<file path="src/rtl/elc3_pkg.sv">
`default_nettype none
// ============================================================================
// Module   : elc3_pkg
// Brief    : Shared encodings for the eLC-3 control unit (opcodes, states,
//            mux selects, ALU functions, control word).
// Revision : 1.0
// ============================================================================
package elc3_pkg;

    typedef enum logic [3:0] {
        OP_BR   = 4'b0000,
        OP_ADD  = 4'b0001,
        OP_LD   = 4'b0010,
        OP_ST   = 4'b0011,
        OP_JSR  = 4'b0100,
        OP_AND  = 4'b0101,
        OP_LDR  = 4'b0110,
        OP_STR  = 4'b0111,
        OP_RTI  = 4'b1000,
        OP_NOT  = 4'b1001,
        OP_LDI  = 4'b1010,
        OP_STI  = 4'b1011,
        OP_JMP  = 4'b1100,
        OP_RES  = 4'b1101,
        OP_LEA  = 4'b1110,
        OP_TRAP = 4'b1111
    } opcode_e;

    typedef enum logic [5:0] {
        S_HALT, S_FETCH1, S_FETCH2, S_FETCH3, S_DECODE,
        S_ADD_R, S_ADD_I, S_AND_R, S_AND_I, S_NOT_R, S_NOT_I,
        S_BR_TAKEN, S_JMP, S_JSR1, S_JSR2_OFF, S_JSR2_REG,
        S_LD_ADDR, S_LDR_ADDR, S_LDI_ADDR, S_LDI_READ, S_LDI_IND,
        S_LD_READ, S_LD_FINAL,
        S_ST_ADDR, S_STR_ADDR, S_STI_ADDR, S_STI_READ, S_STI_IND,
        S_ST_DATA, S_ST_WRITE,
        S_LEA, S_TRAP1, S_TRAP2, S_TRAP3, S_TRAP4,
        S_PAUSE1, S_PAUSE2
    } state_e;

    localparam logic       ADDR1_PC     = 1'b0;
    localparam logic       ADDR1_SR1    = 1'b1;
    localparam logic [1:0] ADDR2_ZERO   = 2'd0;
    localparam logic [1:0] ADDR2_SEXT6  = 2'd1;
    localparam logic [1:0] ADDR2_SEXT9  = 2'd2;
    localparam logic [1:0] ADDR2_SEXT11 = 2'd3;
    localparam logic [1:0] PC_PLUS1     = 2'd0;
    localparam logic [1:0] PC_BUS       = 2'd1;
    localparam logic [1:0] PC_ADDR      = 2'd2;
    localparam logic [1:0] DR_IR119     = 2'd0;
    localparam logic [1:0] DR_R7        = 2'd1;
    localparam logic [1:0] DR_R6        = 2'd2;
    localparam logic [1:0] SR1_IR119    = 2'd0;
    localparam logic [1:0] SR1_IR86     = 2'd1;
    localparam logic [1:0] SR1_R6       = 2'd2;
    localparam logic [1:0] SR2_REG      = 2'd0;
    localparam logic [1:0] SR2_SEXT5    = 2'd1;
    localparam logic [1:0] MARMUX_ZEXT8 = 2'd0;
    localparam logic [1:0] MARMUX_ADDR  = 2'd1;

    localparam logic [1:0] ALUK_ADD   = 2'd0;
    localparam logic [1:0] ALUK_AND   = 2'd1;
    localparam logic [1:0] ALUK_NOT   = 2'd2;
    localparam logic [1:0] ALUK_PASSA = 2'd3;

    typedef struct packed {
        logic       ld_mar;
        logic       ld_mdr;
        logic       ld_ir;
        logic       ld_ben;
        logic       ld_reg;
        logic       ld_cc;
        logic       ld_pc;
        logic       gate_pc;
        logic       gate_mdr;
        logic       gate_alu;
        logic       gate_marmux;
        logic       addr1mux;
        logic [1:0] addr2mux;
        logic [1:0] pcmux;
        logic [1:0] drmux;
        logic [1:0] sr1mux;
        logic [1:0] sr2mux;
        logic [1:0] marmux;
        logic [1:0] aluk;
        logic       mio_en;
        logic       r_w;
    } ctrl_t;

endpackage
`default_nettype wire

</file>
<file path="src/rtl/elc3_control_unit_if.sv">
`default_nettype none
// ============================================================================
// Module   : elc3_control_unit_if
// Brief    : Status inputs and control outputs between control unit and datapath.
// Revision : 1.0
// ============================================================================
interface elc3_control_unit_if;
    logic       Run;
    logic       Continue;
    logic [3:0] Opcode;
    logic       IR_5;
    logic       IR_11;
    logic       BEN;
    logic       R;

    logic       LD_MAR, LD_MDR, LD_IR, LD_BEN, LD_REG, LD_CC, LD_PC;
    logic       GatePC, GateMDR, GateALU, GateMARMUX;
    logic       ADDR1MUX;
    logic [1:0] ADDR2MUX, PCMUX, DRMUX, SR1MUX, SR2MUX, MARMUX, ALUK;
    logic       MIO_EN, R_W;

    modport master (
        input  Run, Continue, Opcode, IR_5, IR_11, BEN, R,
        output LD_MAR, LD_MDR, LD_IR, LD_BEN, LD_REG, LD_CC, LD_PC,
        output GatePC, GateMDR, GateALU, GateMARMUX,
        output ADDR1MUX, ADDR2MUX, PCMUX, DRMUX, SR1MUX, SR2MUX, MARMUX, ALUK,
        output MIO_EN, R_W
    );

    modport slave (
        output Run, Continue, Opcode, IR_5, IR_11, BEN, R,
        input  LD_MAR, LD_MDR, LD_IR, LD_BEN, LD_REG, LD_CC, LD_PC,
        input  GatePC, GateMDR, GateALU, GateMARMUX,
        input  ADDR1MUX, ADDR2MUX, PCMUX, DRMUX, SR1MUX, SR2MUX, MARMUX, ALUK,
        input  MIO_EN, R_W
    );
endinterface
`default_nettype wire

</file>
<file path="src/rtl/elc3_ctrl_decode.sv">
`default_nettype none
// ============================================================================
// Module   : elc3_ctrl_decode
// Brief    : Combinational state-to-control-word table for the eLC-3 FSM.
// Revision : 1.0
// ============================================================================
module elc3_ctrl_decode
    import elc3_pkg::*;
(
    input  state_e i_state,
    output ctrl_t  o_cw
);

    always_comb begin
        o_cw = '0;
        case (i_state)
            S_FETCH1: begin
                o_cw.addr1mux    = ADDR1_PC;
                o_cw.addr2mux    = ADDR2_ZERO;
                o_cw.marmux      = MARMUX_ADDR;
                o_cw.gate_marmux = 1'b1;
                o_cw.ld_mar      = 1'b1;
                o_cw.pcmux       = PC_PLUS1;
                o_cw.ld_pc       = 1'b1;
            end
            S_FETCH2, S_LD_READ, S_LDI_READ, S_STI_READ, S_TRAP3: begin
                o_cw.mio_en = 1'b1;
                o_cw.ld_mdr = 1'b1;
            end
            S_FETCH3: begin
                o_cw.gate_mdr = 1'b1;
                o_cw.ld_ir    = 1'b1;
            end
            S_DECODE: o_cw.ld_ben = 1'b1;
            S_ADD_R, S_ADD_I, S_AND_R, S_AND_I, S_NOT_R, S_NOT_I: begin
                o_cw.sr1mux   = SR1_IR86;
                o_cw.sr2mux   = (i_state inside {S_ADD_I, S_AND_I, S_NOT_I}) ? SR2_SEXT5 : SR2_REG;
                o_cw.aluk     = (i_state inside {S_AND_R, S_AND_I}) ? ALUK_AND :
                                (i_state inside {S_NOT_R, S_NOT_I}) ? ALUK_NOT : ALUK_ADD;
                o_cw.gate_alu = 1'b1;
                o_cw.drmux    = DR_IR119;
                o_cw.ld_reg   = 1'b1;
                o_cw.ld_cc    = 1'b1;
            end
            S_BR_TAKEN, S_JSR2_OFF: begin
                o_cw.addr1mux = ADDR1_PC;
                o_cw.addr2mux = (i_state == S_BR_TAKEN) ? ADDR2_SEXT9 : ADDR2_SEXT11;
                o_cw.pcmux    = PC_ADDR;
                o_cw.ld_pc    = 1'b1;
            end
            S_JMP, S_JSR2_REG: begin
                o_cw.sr1mux   = SR1_IR86;
                o_cw.addr1mux = ADDR1_SR1;
                o_cw.addr2mux = ADDR2_ZERO;
                o_cw.pcmux    = PC_ADDR;
                o_cw.ld_pc    = 1'b1;
            end
            // PC reaches R7 over the bus; PCMUX points at ADDR so the bus never feeds itself
            S_JSR1, S_TRAP2: begin
                o_cw.addr1mux = ADDR1_PC;
                o_cw.addr2mux = ADDR2_ZERO;
                o_cw.pcmux    = PC_ADDR;
                o_cw.gate_pc  = 1'b1;
                o_cw.drmux    = DR_R7;
                o_cw.ld_reg   = 1'b1;
            end
            S_LD_ADDR, S_LDI_ADDR, S_ST_ADDR, S_STI_ADDR: begin
                o_cw.addr1mux    = ADDR1_PC;
                o_cw.addr2mux    = ADDR2_SEXT9;
                o_cw.marmux      = MARMUX_ADDR;
                o_cw.gate_marmux = 1'b1;
                o_cw.ld_mar      = 1'b1;
            end
            S_LDR_ADDR, S_STR_ADDR: begin
                o_cw.sr1mux      = SR1_IR86;
                o_cw.addr1mux    = ADDR1_SR1;
                o_cw.addr2mux    = ADDR2_SEXT6;
                o_cw.marmux      = MARMUX_ADDR;
                o_cw.gate_marmux = 1'b1;
                o_cw.ld_mar      = 1'b1;
            end
            S_LDI_IND, S_STI_IND: begin
                o_cw.gate_mdr = 1'b1;
                o_cw.ld_mar   = 1'b1;
            end
            S_LD_FINAL: begin
                o_cw.gate_mdr = 1'b1;
                o_cw.drmux    = DR_IR119;
                o_cw.ld_reg   = 1'b1;
                o_cw.ld_cc    = 1'b1;
            end
            S_ST_DATA: begin
                o_cw.sr1mux   = SR1_IR119;
                o_cw.aluk     = ALUK_PASSA;
                o_cw.gate_alu = 1'b1;
                o_cw.ld_mdr   = 1'b1;
            end
            S_ST_WRITE: begin
                o_cw.mio_en = 1'b1;
                o_cw.r_w    = 1'b1;
            end
            S_LEA: begin
                o_cw.addr1mux    = ADDR1_PC;
                o_cw.addr2mux    = ADDR2_SEXT9;
                o_cw.marmux      = MARMUX_ADDR;
                o_cw.gate_marmux = 1'b1;
                o_cw.drmux       = DR_IR119;
                o_cw.ld_reg      = 1'b1;
                o_cw.ld_cc       = 1'b1;
            end
            S_TRAP1: begin
                o_cw.marmux      = MARMUX_ZEXT8;
                o_cw.gate_marmux = 1'b1;
                o_cw.ld_mar      = 1'b1;
            end
            S_TRAP4: begin
                o_cw.gate_mdr = 1'b1;
                o_cw.pcmux    = PC_BUS;
                o_cw.ld_pc    = 1'b1;
            end
            default: o_cw = '0;
        endcase
    end

endmodule
`default_nettype wire

</file>
<file path="src/rtl/elc3_control_unit.sv">
`default_nettype none
// ============================================================================
// Module   : elc3_control_unit
// Brief    : Moore FSM sequencing the eLC-3 datapath through fetch/decode/execute.
// Revision : 1.0
// ============================================================================
module elc3_control_unit
    import elc3_pkg::*;
(
    input  logic               Clk,
    input  logic               Reset,
    elc3_control_unit_if.master bus
);

    state_e  r_state;
    state_e  w_next;
    ctrl_t   w_cw;
    opcode_e w_opcode;

    assign w_opcode = opcode_e'(bus.Opcode);

    always_ff @(posedge Clk) begin
        if (Reset) r_state <= S_HALT;
        else       r_state <= w_next;
    end

    always_comb begin
        w_next = r_state;
        case (r_state)
            S_HALT:   if (bus.Run) w_next = S_FETCH1;
            S_FETCH1: w_next = S_FETCH2;
            S_FETCH2: if (bus.R) w_next = S_FETCH3;
            S_FETCH3: w_next = S_DECODE;
            S_DECODE: begin
                case (w_opcode)
                    OP_ADD:  w_next = bus.IR_5 ? S_ADD_I : S_ADD_R;
                    OP_AND:  w_next = bus.IR_5 ? S_AND_I : S_AND_R;
                    OP_NOT:  w_next = bus.IR_5 ? S_NOT_I : S_NOT_R;
                    OP_BR:   w_next = bus.BEN ? S_BR_TAKEN : S_FETCH1;
                    OP_JMP:  w_next = S_JMP;
                    OP_JSR:  w_next = S_JSR1;
                    OP_LD:   w_next = S_LD_ADDR;
                    OP_LDR:  w_next = S_LDR_ADDR;
                    OP_LDI:  w_next = S_LDI_ADDR;
                    OP_ST:   w_next = S_ST_ADDR;
                    OP_STR:  w_next = S_STR_ADDR;
                    OP_STI:  w_next = S_STI_ADDR;
                    OP_LEA:  w_next = S_LEA;
                    OP_TRAP: w_next = S_TRAP1;
                    OP_RTI, OP_RES: w_next = S_PAUSE1;
                endcase
            end
            S_ADD_R, S_ADD_I, S_AND_R, S_AND_I, S_NOT_R, S_NOT_I,
            S_BR_TAKEN, S_JMP, S_JSR2_OFF, S_JSR2_REG,
            S_LD_FINAL, S_LEA, S_TRAP4:  w_next = S_FETCH1;
            // Mode bit picked after the link write, so JSRR R7 follows the new R7
            S_JSR1:     w_next = bus.IR_11 ? S_JSR2_OFF : S_JSR2_REG;
            S_LD_ADDR, S_LDR_ADDR:      w_next = S_LD_READ;
            S_LDI_ADDR: w_next = S_LDI_READ;
            S_LDI_READ: if (bus.R) w_next = S_LDI_IND;
            S_LDI_IND:  w_next = S_LD_READ;
            S_LD_READ:  if (bus.R) w_next = S_LD_FINAL;
            S_ST_ADDR, S_STR_ADDR:      w_next = S_ST_DATA;
            S_STI_ADDR: w_next = S_STI_READ;
            S_STI_READ: if (bus.R) w_next = S_STI_IND;
            S_STI_IND:  w_next = S_ST_DATA;
            S_ST_DATA:  w_next = S_ST_WRITE;
            S_ST_WRITE: if (bus.R) w_next = S_FETCH1;
            S_TRAP1:    w_next = S_TRAP2;
            S_TRAP2:    w_next = S_TRAP3;
            S_TRAP3:    if (bus.R) w_next = S_TRAP4;
            S_PAUSE1:   if (bus.Continue) w_next = S_PAUSE2;
            S_PAUSE2:   if (!bus.Continue) w_next = S_FETCH1;
            default:    w_next = S_HALT;
        endcase
    end

    elc3_ctrl_decode u_decode (
        .i_state (r_state),
        .o_cw    (w_cw)
    );

    assign bus.LD_MAR     = w_cw.ld_mar;
    assign bus.LD_MDR     = w_cw.ld_mdr;
    assign bus.LD_IR      = w_cw.ld_ir;
    assign bus.LD_BEN     = w_cw.ld_ben;
    assign bus.LD_REG     = w_cw.ld_reg;
    assign bus.LD_CC      = w_cw.ld_cc;
    assign bus.LD_PC      = w_cw.ld_pc;
    assign bus.GatePC     = w_cw.gate_pc;
    assign bus.GateMDR    = w_cw.gate_mdr;
    assign bus.GateALU    = w_cw.gate_alu;
    assign bus.GateMARMUX = w_cw.gate_marmux;
    assign bus.ADDR1MUX   = w_cw.addr1mux;
    assign bus.ADDR2MUX   = w_cw.addr2mux;
    assign bus.PCMUX      = w_cw.pcmux;
    assign bus.DRMUX      = w_cw.drmux;
    assign bus.SR1MUX     = w_cw.sr1mux;
    assign bus.SR2MUX     = w_cw.sr2mux;
    assign bus.MARMUX     = w_cw.marmux;
    assign bus.ALUK       = w_cw.aluk;
    assign bus.MIO_EN     = w_cw.mio_en;
    assign bus.R_W        = w_cw.r_w;

endmodule
`default_nettype wire

</file>
<file path="src/flat_wrapper.sv">
// flat-port wrapper written by rule: the top's interface ports become plain ports
module elc3_control_unit_flat import elc3_pkg::*;
  (Clk, Reset, bus_Run, bus_Continue, bus_Opcode, bus_IR_5, bus_IR_11, bus_BEN, bus_R, bus_LD_MAR, bus_LD_MDR, bus_LD_IR, bus_LD_BEN, bus_LD_REG, bus_LD_CC, bus_LD_PC, bus_GatePC, bus_GateMDR, bus_GateALU, bus_GateMARMUX, bus_ADDR1MUX, bus_ADDR2MUX, bus_PCMUX, bus_DRMUX, bus_SR1MUX, bus_SR2MUX, bus_MARMUX, bus_ALUK, bus_MIO_EN, bus_R_W);
  elc3_control_unit_if bus_i ();
  input  logic Clk;
  input  logic Reset;
  input wire logic [$bits(bus_i.Run)-1:0] bus_Run;
  input wire logic [$bits(bus_i.Continue)-1:0] bus_Continue;
  input wire logic [$bits(bus_i.Opcode)-1:0] bus_Opcode;
  input wire logic [$bits(bus_i.IR_5)-1:0] bus_IR_5;
  input wire logic [$bits(bus_i.IR_11)-1:0] bus_IR_11;
  input wire logic [$bits(bus_i.BEN)-1:0] bus_BEN;
  input wire logic [$bits(bus_i.R)-1:0] bus_R;
  output wire logic [$bits(bus_i.LD_MAR)-1:0] bus_LD_MAR;
  output wire logic [$bits(bus_i.LD_MDR)-1:0] bus_LD_MDR;
  output wire logic [$bits(bus_i.LD_IR)-1:0] bus_LD_IR;
  output wire logic [$bits(bus_i.LD_BEN)-1:0] bus_LD_BEN;
  output wire logic [$bits(bus_i.LD_REG)-1:0] bus_LD_REG;
  output wire logic [$bits(bus_i.LD_CC)-1:0] bus_LD_CC;
  output wire logic [$bits(bus_i.LD_PC)-1:0] bus_LD_PC;
  output wire logic [$bits(bus_i.GatePC)-1:0] bus_GatePC;
  output wire logic [$bits(bus_i.GateMDR)-1:0] bus_GateMDR;
  output wire logic [$bits(bus_i.GateALU)-1:0] bus_GateALU;
  output wire logic [$bits(bus_i.GateMARMUX)-1:0] bus_GateMARMUX;
  output wire logic [$bits(bus_i.ADDR1MUX)-1:0] bus_ADDR1MUX;
  output wire logic [$bits(bus_i.ADDR2MUX)-1:0] bus_ADDR2MUX;
  output wire logic [$bits(bus_i.PCMUX)-1:0] bus_PCMUX;
  output wire logic [$bits(bus_i.DRMUX)-1:0] bus_DRMUX;
  output wire logic [$bits(bus_i.SR1MUX)-1:0] bus_SR1MUX;
  output wire logic [$bits(bus_i.SR2MUX)-1:0] bus_SR2MUX;
  output wire logic [$bits(bus_i.MARMUX)-1:0] bus_MARMUX;
  output wire logic [$bits(bus_i.ALUK)-1:0] bus_ALUK;
  output wire logic [$bits(bus_i.MIO_EN)-1:0] bus_MIO_EN;
  output wire logic [$bits(bus_i.R_W)-1:0] bus_R_W;
  assign bus_i.Run = bus_Run;
  assign bus_i.Continue = bus_Continue;
  assign bus_i.Opcode = bus_Opcode;
  assign bus_i.IR_5 = bus_IR_5;
  assign bus_i.IR_11 = bus_IR_11;
  assign bus_i.BEN = bus_BEN;
  assign bus_i.R = bus_R;
  assign bus_LD_MAR = bus_i.LD_MAR;
  assign bus_LD_MDR = bus_i.LD_MDR;
  assign bus_LD_IR = bus_i.LD_IR;
  assign bus_LD_BEN = bus_i.LD_BEN;
  assign bus_LD_REG = bus_i.LD_REG;
  assign bus_LD_CC = bus_i.LD_CC;
  assign bus_LD_PC = bus_i.LD_PC;
  assign bus_GatePC = bus_i.GatePC;
  assign bus_GateMDR = bus_i.GateMDR;
  assign bus_GateALU = bus_i.GateALU;
  assign bus_GateMARMUX = bus_i.GateMARMUX;
  assign bus_ADDR1MUX = bus_i.ADDR1MUX;
  assign bus_ADDR2MUX = bus_i.ADDR2MUX;
  assign bus_PCMUX = bus_i.PCMUX;
  assign bus_DRMUX = bus_i.DRMUX;
  assign bus_SR1MUX = bus_i.SR1MUX;
  assign bus_SR2MUX = bus_i.SR2MUX;
  assign bus_MARMUX = bus_i.MARMUX;
  assign bus_ALUK = bus_i.ALUK;
  assign bus_MIO_EN = bus_i.MIO_EN;
  assign bus_R_W = bus_i.R_W;
  elc3_control_unit u_core (.Clk(Clk), .Reset(Reset), .bus(bus_i));
endmodule
</file>
<file path="config.mk">
export PLATFORM = ihp-sg13g2
export DESIGN_NAME = elc3_control_unit_flat
export DESIGN_NICKNAME = d
export VERILOG_FILES = /design/src/rtl/elc3_pkg.sv /design/src/rtl/elc3_control_unit_if.sv /design/src/rtl/elc3_ctrl_decode.sv /design/src/rtl/elc3_control_unit.sv /design/src/flat_wrapper.sv
export SDC_FILE = /design/constraint.sdc
export NUM_CORES = 1
export LEC_CHECK = 0
export BUFFER_PORTS_ARGS = -buffer_cell sg13g2_buf_2
export CORE_ASPECT_RATIO = 1.2
export CORE_MARGIN = 30
export CORE_UTILIZATION = 30
export CTS_CLUSTER_SIZE = 5
export DETAILED_ROUTE_END_ITERATION = 6
export SYNTH_ARGS = -nofsm -noshare
export SYNTH_HDL_FRONTEND = slang
export SYNTH_SLANG_ARGS = --single-unit
</file>
<file path="constraint.sdc">
create_clock -name Clk -period 1.4 [get_ports Clk]
set_input_delay 0 -clock Clk [delete_from_list [all_inputs] [get_ports Clk]]
set_output_delay 0 -clock Clk [all_outputs]
set_load 0.005 [all_outputs]
</file>
<file path="ihp-sg13g2_excerpts/config.mk">
# Some lines of ihp-sg13g2/config.mk
# The design's config.mk overrides what is set with ?=.
export DONT_USE_CELLS += \
sg13g2_lgcp_1 \
sg13g2_sighold \
sg13g2_slgcp_1 \
sg13g2_dfrbp_2
export IO_PLACER_V ?= Metal2
export IO_PLACER_H ?= Metal3
export MIN_ROUTING_LAYER    ?= Metal2
export MAX_ROUTING_LAYER    ?= Metal5
</file>
<file path="ihp-sg13g2_excerpts/tech.lef">
# Some lines of ihp-sg13g2/lef/sg13g2_tech.lef
LAYER Metal2
  TYPE ROUTING ;
  DIRECTION VERTICAL ;
  PITCH 0.48 ;
  WIDTH 0.20 ;
END Metal2
LAYER Metal3
  TYPE ROUTING ;
  DIRECTION HORIZONTAL ;
  PITCH 0.42 ;
  WIDTH 0.20 ;
END Metal3
LAYER Metal4
  TYPE ROUTING ;
  DIRECTION VERTICAL ;
  PITCH 0.48 ;
  WIDTH 0.20 ;
END Metal4
LAYER Metal5
  TYPE ROUTING ;
  DIRECTION HORIZONTAL ;
  PITCH 0.42 ;
  WIDTH 0.20 ;
END Metal5
# Some lines of ihp-sg13g2/lef/sg13g2_stdcell.lef
SITE CoreSite
  CLASS CORE ;
  SIZE 0.48 BY 3.78 ;
END CoreSite
</file>
<file path="ihp-sg13g2_excerpts/setRC.tcl">
# Some lines of ihp-sg13g2/setRC.tcl
# Resistance in kohm and capacitance in pF, per um of wire. Final timing uses extracted values instead.
set_layer_rc -layer Metal2 -resistance 2.53519E-03 -capacitance 1.69121E-04
set_layer_rc -layer Metal3 -resistance 1.54329E-03 -capacitance 1.82832E-04
set_layer_rc -layer Metal4 -resistance 6.31424E-04 -capacitance 1.66454E-04
set_layer_rc -layer Metal5 -resistance 6.84051E-04 -capacitance 8.57431E-05
set_wire_rc -signal -resistance 2.07259E-03 -capacitance 1.73072E-04
set_wire_rc -clock -resistance 2.48603E-03 -capacitance 1.44812E-04
</file>
<file path="ihp-sg13g2_excerpts/cells.lib">
/* An excerpt, not the whole library; the values are those that the flow read. Cells: for some kinds
   of gate, the type with the most instances after synthesis (run 1). It also covers part of the
   worst setup path after synthesis (run 1). Delay tables are given for some arcs of that path.
   Where several tables fit an arc's edges, the slowest sets its delay; tables that set no delay on
   this path are left out. Other cells, attributes and tables are omitted. */
/* ihp-sg13g2/lib/sg13g2_stdcell_typ_1p20V_25C.lib */
library (sg13g2_stdcell_typ_1p20V_25C) {
  delay_model : table_lookup;
  capacitive_load_unit (1,pf);
  leakage_power_unit : "1pW";
  time_unit : "1ns";
  voltage_unit : "1V";
  input_threshold_pct_fall : 50;
  input_threshold_pct_rise : 50;
  nom_temperature : 25;
  nom_voltage : 1.2;
  output_threshold_pct_fall : 50;
  output_threshold_pct_rise : 50;
  slew_lower_threshold_pct_fall : 20;
  slew_lower_threshold_pct_rise : 20;
  slew_upper_threshold_pct_fall : 80;
  slew_upper_threshold_pct_rise : 80;
  operating_conditions (sg13g2_stdcell_typ_1p20V_25C) {
    process : 1;
    temperature : 25;
    voltage : 1.2;
  }
  lu_table_template (TIMING_DELAY_7x7ds1) {
    variable_1 : input_net_transition;
    variable_2 : total_output_net_capacitance;
  }
  cell (sg13g2_a21oi_1) {
    area : 9.072;
    cell_leakage_power : 114.477;
    pin (Y) {
      direction : "output";
      function : "!((A1*A2)+B1)";
    }
    pin (A1) {
      direction : "input";
      capacitance : 0.00301392;
    }
    pin (A2) {
      direction : "input";
      capacitance : 0.00304949;
    }
    pin (B1) {
      direction : "input";
      capacitance : 0.00287829;
    }
  }
  cell (sg13g2_a22oi_1) {
    area : 10.8486;
    pin (Y) {
      direction : "output";
      function : "!((A1*A2)+(B1*B2))";
      timing () {
        related_pin : "B2";
        timing_sense : negative_unate;
        timing_type : combinational;
        when : "(A1 * !A2)";
        cell_rise (TIMING_DELAY_7x7ds1) {
          index_1 ("0.0186, 0.0966, 0.174, 0.3294, 0.6408, 1.263, 2.5074");
          index_2 ("0.001, 0.0234, 0.039, 0.0648, 0.108, 0.18, 0.3");
          values ( \
            "0.0488768, 0.181292, 0.271338, 0.41983, 0.66821, 1.08206, 1.77091", \
            "0.0767183, 0.216653, 0.307048, 0.455959, 0.704842, 1.11851, 1.80894", \
            "0.0944001, 0.250369, 0.341671, 0.49049, 0.739276, 1.15394, 1.84245", \
            "0.118289, 0.310258, 0.410019, 0.563008, 0.81227, 1.22599, 1.91567", \
            "0.150558, 0.4019, 0.523683, 0.69707, 0.958837, 1.37604, 2.06512", \
            "0.191179, 0.527392, 0.684325, 0.902302, 1.20882, 1.66016, 2.35871", \
            "0.240286, 0.68933, 0.902984, 1.18863, 1.58235, 2.12844, 2.91052" \
          );
        }
      }
    }
    pin (A1) {
      direction : "input";
      capacitance : 0.00310361;
    }
    pin (A2) {
      direction : "input";
      capacitance : 0.00309569;
    }
    pin (B1) {
      direction : "input";
      capacitance : 0.00303787;
    }
    pin (B2) {
      direction : "input";
      capacitance : 0.00301539;
    }
  }
  cell (sg13g2_buf_16) {
    area : 45.36;
    pin (X) {
      direction : "output";
      function : "A";
      timing () {
        related_pin : "A";
        timing_sense : positive_unate;
        timing_type : combinational;
        cell_fall (TIMING_DELAY_7x7ds1) {
          index_1 ("0.0186, 0.0966, 0.174, 0.3294, 0.6408, 1.263, 2.5074");
          index_2 ("0.001, 0.3744, 0.624, 1.0368, 1.728, 2.88, 4.8");
          values ( \
            "0.0631229, 0.12956, 0.165312, 0.223308, 0.320019, 0.480939, 0.749005", \
            "0.100157, 0.167888, 0.203552, 0.261638, 0.358405, 0.519348, 0.78702", \
            "0.124746, 0.194519, 0.230303, 0.288416, 0.385101, 0.546034, 0.813954", \
            "0.160312, 0.234926, 0.270804, 0.328902, 0.425571, 0.586231, 0.854067", \
            "0.208986, 0.292811, 0.329244, 0.386726, 0.482565, 0.643289, 0.910704", \
            "0.26891, 0.367907, 0.406347, 0.464199, 0.560185, 0.719694, 0.985989", \
            "0.346639, 0.465055, 0.50836, 0.569306, 0.66554, 0.826143, 1.0922" \
          );
        }
      }
    }
    pin (A) {
      direction : "input";
      capacitance : 0.0170499;
    }
  }
  cell (sg13g2_nand2_1) {
    area : 7.2576;
    cell_leakage_power : 81.2456;
    pin (Y) {
      direction : "output";
      function : "!(A*B)";
    }
    pin (A) {
      direction : "input";
      capacitance : 0.00288593;
    }
    pin (B) {
      direction : "input";
      capacitance : 0.00297812;
    }
  }
  cell (sg13g2_nor2_1) {
    area : 7.2576;
    cell_leakage_power : 82.9235;
    pin (Y) {
      direction : "output";
      function : "!(A+B)";
    }
    pin (A) {
      direction : "input";
      capacitance : 0.00304068;
    }
    pin (B) {
      direction : "input";
      capacitance : 0.00291906;
    }
  }
  cell (sg13g2_nor3_2) {
    area : 16.3296;
    pin (Y) {
      direction : "output";
      function : "!(A+B+C)";
      timing () {
        related_pin : "A";
        timing_sense : negative_unate;
        timing_type : combinational;
        cell_rise (TIMING_DELAY_7x7ds1) {
          index_1 ("0.0186, 0.0966, 0.174, 0.3294, 0.6408, 1.263, 2.5074");
          index_2 ("0.001, 0.0468, 0.078, 0.1296, 0.216, 0.36, 0.6");
          values ( \
            "0.0698204, 0.274513, 0.411829, 0.638429, 1.01783, 1.65016, 2.70379", \
            "0.0948904, 0.301871, 0.439684, 0.66699, 1.04692, 1.67923, 2.73304", \
            "0.109775, 0.323608, 0.461461, 0.688967, 1.06903, 1.70201, 2.75691", \
            "0.128533, 0.362803, 0.502901, 0.731004, 1.11134, 1.74478, 2.79978", \
            "0.149125, 0.428172, 0.57874, 0.814054, 1.19694, 1.83053, 2.88534", \
            "0.168562, 0.527175, 0.698296, 0.957682, 1.35908, 2.00138, 3.05584", \
            "0.199321, 0.666973, 0.881741, 1.18385, 1.63132, 2.31513, 3.39595" \
          );
        }
      }
    }
    pin (A) {
      direction : "input";
      capacitance : 0.00575969;
    }
    pin (B) {
      direction : "input";
      capacitance : 0.0057518;
    }
    pin (C) {
      direction : "input";
      capacitance : 0.00557185;
    }
  }
  cell (sg13g2_o21ai_1) {
    area : 9.072;
    cell_leakage_power : 126.64;
    pin (Y) {
      direction : "output";
      function : "!((A1+A2)*B1)";
    }
    pin (A1) {
      direction : "input";
      capacitance : 0.00337155;
    }
    pin (A2) {
      direction : "input";
      capacitance : 0.0033406;
    }
    pin (B1) {
      direction : "input";
      capacitance : 0.00320963;
    }
  }
}
</file>
# After elaboration in Yosys (flattened, before gate mapping)
# Cells that the tools add are included.
# Widths: inputs -> output; s select.
totals:
  in_bits: 12
  reg_bits: 6
  elab_cells: 129
  out_inout_bits: 28
op_classes:
  n_reduce_logical: 28
  n_eq_ne: 60
  mux: 40
op_table:
  columns: ["cell", "count"]
  rows:
  - ["$pmux 6 s21", 1]
  - ["$eq 6x5->1 const B", 16]
  - ["$pmux 6 s15", 1]
  - ["$mux 6", 9]
  - ["$eq 6x4->1 const B", 8]
  - ["$eq 4x4->1 const B", 8]
  - ["$eq 6x6->1 const B", 5]
  - ["$reduce_or 10->1", 3]
  - ["$reduce_or 6->1", 5]
  - ["$eq 6x3->1 const B", 4]
  - ["$mux 1", 20]
  - ["$ne 2x2->1 const B", 9]
  - ["$eq 4x3->1 const B", 4]
  - ["$reduce_or 8->1", 2]
  - ["$reduce_or 13->1", 1]
  - ["$eq 6x2->1 const B", 2]
  - ["$pmux 3 s4", 1]
  - ["$reduce_or 2->1", 5]
  - ["$reduce_or 5->1", 2]
  - ["$reduce_and 9->1", 1]
  - ["$reduce_or 9->1", 1]
  - ["$eq 4x2->1 const B", 2]
  - ["$mux 2", 4]
  - ["$mux 4", 2]
  - ["9 further kinds", 12]

# Logic depth before layout (Yosys ltp)
# Gate-level depths: netlist (run 1).
depth:
  ltp_word: 5
  ltp_mapped: 8
  mapped_depth_nobuf: 6

# Cells and area by module
# Synthesis (run 1) repeated with hierarchy kept, for this count alone.
unflattened:
  cells_unflattened: 275
  hier_area_um2: 2986.1
by_module_without_submodules:
  columns: ["mod", "seq_area_each_um2", "cells_each", "instances", "area_per_inst_um2"]
  rows:
  - ["elc3_control_unit", 293.9, 141, 1, 1589.3]
  - ["elc3_ctrl_decode", 0.0, 134, 1, 1396.9]

# Least setup slack after synthesis (run 1)
# Ideal clock, no wire load.
synth_path:
  kind: "reg-to-reg"
  start: "register u_core.r_state[1]"
  end: "register u_core.r_state[0]"
  setup_slack_ns: 0.280
  required_time_ns: 1.280
  t_arrival_ns: 1.000
  n_path_buf: 1
  path_stages_with_launch: 8
  synth_period_minus_slack_ns: 1.120
  setup_ns: 0.120
  path_cell_list: "dfrbpq_1 buf_16 nor2b_2 a22oi_1 o21ai_1 nor3_2 mux2_1 nor2_1"
synth_via:
  elab_chain_cells: 3
  word_cells_on_any_way: 51
  cone_classes: "eq/ne: 45; mux: 1; reduce/logical: 5"
synth_rtl:
  columns: ["element", "line_no", "source"]
  rows:
  - ["start, declared", "elc3_control_unit.sv:15", "state_e r_state;"]
  - ["start signal, assigned", "elc3_control_unit.sv:24", "else r_state <= w_next;"]
  - ["$eq 6x3->1 (tied with other cells)", "elc3_control_unit.sv:29", "case (r_state)"]
  - ["$reduce_or 13->1 (tied with other cells)", "elc3_control_unit.sv:29", null]
  - ["$pmux 6 s21 or $reduce_and 9->1 (tied branches)", null, null]
# Several ways; a longest one is shown, not always the timed one.
# A chain may end at the register's enable or synchronous reset.

# Worst setup path after layout (run 1)
layout_path:
  start: "register u_core.r_state[4]"
  end: "register u_core.r_state[0]"
# Same word-level chain as after synthesis.

# Cells and area after synthesis (run 1), for the excerpt's cell types
synth_cell_usage:
  columns: ["cell", "count", "total_area_um2"]
  rows:
  - ["o21ai_1", 26, 235.9]
  - ["nor2_1", 26, 188.7]
  - ["a21oi_1", 25, 226.8]
  - ["nand2_1", 16, 116.1]
  - ["a22oi_1", 14, 151.9]
  - ["buf_16", 2, 90.7]
  - ["nor3_2", 1, 16.3]
  - ["other types (28)", 151, 1752.7]
  - ["total", 261, 2779.1]

# Cell delays on the worst setup path before layout (run 1)
# Ideal clock, no wire load.
synth_path_start:
  kind: "reg-to-reg"
  launch_clock_arrival_ns: 0.0000
synth_path_arcs:
  columns: ["cell", "pins", "edge_in_out", "input_slew_ns", "load_cap_pF", "cell_delay_ns"]
  rows:
  - ["dfrbpq_1", "CLK to Q", "rise to fall", 0.0000, 0.0168, 0.1839]
  - ["buf_16", "A to X", "fall to fall", 0.0597, 0.0356, 0.0888]
  - ["nor2b_2", "B_N to Y", "fall to fall", 0.0240, 0.0143, 0.0900]
  - ["a22oi_1", "B2 to Y", "fall to rise", 0.0398, 0.0035, 0.0712]
  - ["o21ai_1", "A1 to Y", "rise to fall", 0.0738, 0.0116, 0.1130]
  - ["nor3_2", "A to Y", "fall to rise", 0.0899, 0.0261, 0.2060]
  - ["mux2_1", "S to X", "rise to fall", 0.1999, 0.0028, 0.2038]
  - ["nor2_1", "B to Y", "fall to rise", 0.0358, 0.0014, 0.0430]
synth_path_end:
  t_arrival_ns: 0.9997
  required_time_ns: 1.2797
  setup_slack_ns: 0.2800

==> impl_metrics.env, run 1 <==
export IMPL_outcome="complete, no violations"
export IMPL_synthTopCellsByArea="dfrbpq_1 (11%), o21ai_1 (8.5%), a21oi_1 (8.2%)"
export IMPL_firstDrtPassIters=4
export IMPL_rsz0062_at_grt="false"
export IMPL_critical_path_top_delay_family="simple AND/OR/NAND/NOR gates"
export IMPL_clock_path_buffers=2
export IMPL_antenna_found_initial=0
export IMPL_setup_viol_count_final=0
export IMPL_fin_crit_sh=0.9328
export IMPL_syn_area_um2=2780
export IMPL_clock_skew_ps=2.635
export IMPL_clk_pin_slew_ps=30
export IMPL_max_stage_delay_ps=240
export IMPL_grt_ovfl_total=0
export IMPL_drive_gt1_frac=0.1879
export IMPL_clk_latency_ps=160
export IMPL_final_common_cell="buf_1"
export IMPL_largest_register="u_core.r_state"
export IMPL_start_util=0.3118
export IMPL_die_w_um=147.9
export IMPL_holdBufCountCts=0
export IMPL_synthCells=261
export IMPL_ant_nets=0
export IMPL_crit_fanout=8
export IMPL_leakagePower_nw=360.9
export IMPL_reg2reg_depth=8
export IMPL_grt_first_pass_wirelength_mm=12.56
export IMPL_routabilityCongestion=0.5080
export IMPL_fmax_mhz=765.8
export IMPL_peakVddDrop_v=0.005306
export IMPL_cp_num_buf_inv=2
export IMPL_worstPathArrival_ps=1350
export IMPL_pre_cts_slack_ps=94.95
export IMPL_crit_path_start_kind="flop"
export IMPL_cts_max_level=1
export IMPL_postCtsSetupRepairBufs=0
export IMPL_cp_end_kind="flop"
export IMPL_wl_per_cell_um=25.07
export IMPL_layout_nets=344
export IMPL_multiInputGateArea_um2=2090
export IMPL_portBuffers=35
export IMPL_top_regs="u_core.r_state: 6 flops"
export IMPL_drv_slew=0
export IMPL_worst_pin_slew_ps=232.6
export IMPL_avgSynthCellArea_um2=10.65
export IMPL_cts_tree="done"
export IMPL_drt_first_iter_violations=284
export IMPL_whs_ps=15.55
export IMPL_whs_endpoint="u_core.r_state[3]"
export IMPL_ys_flop_type="dfrbpq_1"
export IMPL_worst_slack_ps=94.10
export IMPL_layout_common_cells="buf_1 (43), buf_2 (39), o21ai_1 (26)"
export IMPL_clock_sinks=6
export IMPL_clock_tree_root_cell="buf_4"
export IMPL_row_count=27
export IMPL_seq_area_um2=299.4
export IMPL_hold_viol=0
export IMPL_tns_ps=0
export IMPL_grt_max_degree=9
export IMPL_ys_ff_latch=6
export IMPL_drc_errors=0
export IMPL_die_h_um=165.4
export IMPL_relSlewSlack=0.9072
export IMPL_num_antenna_cells=0
export IMPL_dpl_hpwl_mm=6.846
export IMPL_rrSetupSlack_ps=90
export IMPL_yosysUniqueCellTypes=35
export IMPL_cts_buffers=3
export IMPL_powerDensity_nw_per_um2=530.7
export IMPL_synth_top_area_frac=0.1058
export IMPL_path_class="flop to flop"
export IMPL_io_pins=40
export IMPL_finalCriticalPeriod_ps=1306
export IMPL_grt_pass1_vias=1971
export IMPL_cpMaxStageDelayCell="dfrbpq_1"
export IMPL_area_growth_pct=20.10
export IMPL_well_tap_count=0
export IMPL_hp_class="primary input to flop"
export IMPL_critical_path_required_ps=1450
export IMPL_via_per_inst=6.279
export IMPL_hp_start="Reset"
export IMPL_vias=2072
export IMPL_core_area_um2=8916
export IMPL_yosys_area_top_type="dfrbpq_1"
export IMPL_crit_chain="buf_8 -> buf_1 -> and2_1 -> nor4_1 -> or3_1 -> a221oi_1 -> mux2_1 -> nor2_1"
export IMPL_drv_fanout=0
export IMPL_cap_violations=0
export IMPL_r2r_start="u_core.r_state[4]"
export IMPL_ys_seq_area_frac=0.1058
export IMPL_die_area_um2=24460
export IMPL_final_util=0.3744
export IMPL_r2r_end="u_core.r_state[0]"
export IMPL_wl_mm=8.273
export IMPL_largest_reg_flops=6
export IMPL_fill_cells=614
export IMPL_min_path_cells=2
export IMPL_groute_usage_overall=0.04459
export IMPL_ys_warn_count=1
-- cells by family after synthesis --
kind of cell              Yosys count  synth area share
AOI/OAI and AO/OA                  73            0.2603
other                               2          0.005223
xor gates and xnor gates            2           0.01045
and+or+nand+nor                   136            0.4518
buffers and inverters              38            0.1404
muxes                               4           0.02611
DFF                                 6            0.1058
-- timing repair --
action / 4_1_cts / 5_1_grt
endpoints found under the setup margin: 1 / 12
pin swaps: 0 / 0
gates resized for setup: 1 / 9
-- cells in the mapped netlist (all sizes together) (2+ instances only) --
cell type and instances:
a21o 4, a21oi 25, a221oi 4, a22oi 14
and2 10, and4 2, buf 29, dfrbpq 6
inv 9, mux2 4, nand2 16, nand2b 14
nand3 15, nand4 9, nor2 28, nor2b 18
nor3 10, nor4 5, o21ai 26, or2 5
or3 2, xnor2 2
-- metal layers --
layer | part of all wire | routed length [um] | global-route usage
Metal5 | 0.0033 | 27 | 0
Metal4 | 0.067 | 554 | 0
Metal2 | 0.53 | 4381 | 0.1174
Metal3 | 0.40 | 3310 | 0.06695
-- per-stage QoR --
| stage | cell area (um^2) | cells | total power [W] |
|---|---|---|---|
| after floorplan | 2838 | 269 | 0.001175 |
| after global placement | 3260 | 327 | 0.001602 |
| after detailed placement | 3260 | 327 | 0.001610 |
| after CTS | 3306 | 330 | 0.001741 |
| after global routing | 3339 | 330 | 0.001906 |
| final | 3339 | 330 | 0.001772 |
-- area by class of cell --
class                      count  share of cell area
clock buffer                   3             0.01304
inverter                       9             0.01467
multi-input combinational    215              0.6261
timing repair buffer          87              0.2348
sequential                     6             0.08967
tie                           10             0.02174
-- power by group --
part           internal (W)  switching (W)  total [W]
registers          0.000296      0.0000522   0.000349
logic              0.000583       0.000717    0.00130
clock network     0.0000781      0.0000446   0.000123
total              0.000958       0.000814    0.00177
-- worst register-to-register path: stages, from the launching register on --
cell,delay [ps]
dfrbpq_1,240
buf_8,120
buf_1,160
and2_1,140
nor4_1,50
or3_1,160
a221oi_1,170
mux2_1,130
nor2_1,30
-- worst max-delay path by stage --
stage / slack (ps) / start / depth (start not counted) / to
2_1_floorplan: 280 / u_core.r_state[1] / 7 / u_core.r_state[0]
3_3_place_gp: 150 / u_core.r_state[2] / 8 / u_core.r_state[0]
3_5_place_dp: 90 / u_core.r_state[0] / 8 / u_core.r_state[0]
4_1_cts: 2 / u_core.r_state[2] / 9 / bus_LD_REG
5_1_grt: 0.02 / u_core.r_state[4] / 9 / bus_ALUK[1]
6_report: 90 / u_core.r_state[4] / 8 / u_core.r_state[0]
(Power assumes the default switching activity.)
==> run 2, diff against run 1 <==
--- a/config.mk
+++ b/config.mk
@@ -11,6 +11,8 @@
 export CORE_UTILIZATION = 30
 export CTS_CLUSTER_SIZE = 5
 export DETAILED_ROUTE_END_ITERATION = 6
+export MAX_ROUTING_LAYER = Metal4
+export RECOVER_POWER = 25
 export SYNTH_ARGS = -nofsm -noshare
 export SYNTH_HDL_FRONTEND = slang
 export SYNTH_SLANG_ARGS = --single-unit
==> impl_metrics.env, run 2 (synthesis results as in run 1) <==
export IMPL_row_count=27
export IMPL_routabilityCongestion=0.6263
export IMPL_io_pins=40
export IMPL_largest_register="u_core.r_state"
export IMPL_wl_metal2_mm=4.346
export IMPL_critPathLaunch="u_core.r_state[4]"
export IMPL_wl_metal3_mm=3.387
export IMPL_largest_reg_flops=6
export IMPL_grt_ovfl_total=0
export IMPL_cpMaxStageDelayCell="dfrbpq_1"
export IMPL_die_area_um2=24460
export IMPL_critical_path_top_delay_family="simple AND/OR/NAND/NOR gates"
export IMPL_vias=2051
export IMPL_num_antenna_cells=0
export IMPL_drv_fanout=0
export IMPL_grt_max_degree=9
export IMPL_pre_cts_slack_ps=94.95
export IMPL_crit_chain="buf_8 -> buf_1 -> and2_1 -> nor4_1 -> or3_1 -> a221oi_1 -> mux2_1 -> nor2_1"
export IMPL_rsz0062_at_grt="false"
export IMPL_core_area_um2=8916
export IMPL_outcome="complete, no violations"
export IMPL_portBuffers=35
export IMPL_cp_num_buf_inv=2
export IMPL_worstPathArrival_ps=1350
export IMPL_cts_tree="done"
export IMPL_grt_pass1_vias=1969
export IMPL_cap_violations=0
export IMPL_layout_common_cells="buf_1 (47), buf_2 (35), o21ai_1 (26)"
export IMPL_crit_path_start_kind="flop"
export IMPL_clock_sinks=6
export IMPL_critical_path_required_ps=1450
export IMPL_fill_cells=616
export IMPL_groute_usage_overall=0.06204
export IMPL_cp_end_kind="flop"
export IMPL_fin_crit_sh=0.9332
export IMPL_antenna_found_initial=0
export IMPL_max_stage_delay_ps=250
export IMPL_clock_path_buffers=2
export IMPL_drv_slew=0
export IMPL_highest_layer="Metal4"
export IMPL_die_h_um=165.4
export IMPL_powerDensity_nw_per_um2=531.0
export IMPL_clk_pin_slew_ps=30
export IMPL_hp_class="primary input to flop"
export IMPL_die_w_um=147.9
export IMPL_drt_first_iter_violations=234
export IMPL_wl_mm=8.247
export IMPL_clock_tree_root_cell="buf_4"
export IMPL_relSlewSlack=0.9220
export IMPL_holdBufCountCts=0
export IMPL_top_regs="u_core.r_state: 6 flops"
export IMPL_endpoint="u_core.r_state[0]"
export IMPL_wl_metal4_um=513
export IMPL_fmax_mhz=765.4
export IMPL_multiInputGateArea_um2=2085
export IMPL_layout_nets=344
export IMPL_leakagePower_nw=360.8
export IMPL_ant_nets=0
export IMPL_via_per_inst=6.215
export IMPL_grt_first_pass_wirelength_mm=12.57
export IMPL_r2r_end="u_core.r_state[0]"
export IMPL_worst_pin_slew_ps=195.7
export IMPL_dpl_hpwl_mm=6.846
export IMPL_cts_max_level=1
export IMPL_firstDrtPassIters=4
export IMPL_seq_area_um2=299.4
export IMPL_start_util=0.3118
export IMPL_path_class="flop to flop"
export IMPL_setup_viol_count_final=0
export IMPL_hold_viol=0
export IMPL_final_common_cell="buf_1"
export IMPL_cts_buffers=3
export IMPL_cp_depth=8
export IMPL_crit_fanout=8
export IMPL_rrSetupSlack_ps=90
export IMPL_clock_skew_ps=1.879
export IMPL_drive_gt1_frac=0.1727
export IMPL_finalCriticalPeriod_ps=1307
export IMPL_peakVddDrop_v=0.004765
export IMPL_wl_per_cell_um=24.99
export IMPL_drc_errors=0
export IMPL_worst_slack_ps=93.47
export IMPL_reg2reg_depth=8
export IMPL_area_growth_pct=19.65
export IMPL_clk_latency_ps=160
export IMPL_tns_ps=0
export IMPL_r2r_start="u_core.r_state[4]"
export IMPL_well_tap_count=0
-- run 2: cell count changes in the layout (fill, tap and decap cells not counted) --
cell,change
buf_1,+4
buf_2,-4
a21oi_2,-1
a21oi_1,+1
-- run 2: routing by layer --
metal / vias up / track usage
Metal1: 1049 / -
Metal2: 915 / 0.1170
Metal3: 87 / 0.06738
Metal4: 0 / 0
Metal5: - / -
-- run 2: layout make-up --
type | count | area share
multi-input combinational | 215 | 0.6268
timing repair buffer | 87 | 0.2335
sequential | 6 | 0.09002
tie | 10 | 0.02182
inverter | 9 | 0.01473
clock buffer | 3 | 0.01309
-- run 2: power by group --
part | internal [W] | switching (W) | total, W
combinational | 0.000580 | 0.000714 | 0.00129
clock | 0.0000781 | 0.0000457 | 0.000124
sequential | 0.000296 | 0.0000518 | 0.000348
total | 0.000954 | 0.000811 | 0.00177
-- run 2: how the worst min path moves through the flow --
stage	startpoint	end	slack [ps]	cells after the start
after floorplan	Reset	u_core.r_state[3]	50	1
after global placement	Reset	u_core.r_state[3]	180	2
after detailed placement	Reset	u_core.r_state[0]	190	2
after CTS	Reset	u_core.r_state[0]	20	2
after global routing	Reset	u_core.r_state[3]	20	2
final	Reset	u_core.r_state[3]	20	2
-- run 2: repair_timing --
action / 4_1_cts / 5_1_grt
setup endpoints to repair: 1 / 13
gates resized for setup: 1 / 8
setup buffers: 0 / 0
hold endpoints to repair: 0 / 0
-- run 2: stage by stage --
stage	utilization	instance area, um^2	hold slack (ps)	power [W]	cells
after floorplan	-	2838	52.72	0.001175	269
after global placement	0.3657	3260	180.3	0.001602	327
after detailed placement	0.3657	3260	187.5	0.001610	327
after CTS	0.3708	3306	17.45	0.001741	330
after global routing	0.3730	3326	23.33	0.001900	330
final	0.3730	3326	16.41	0.001766	330
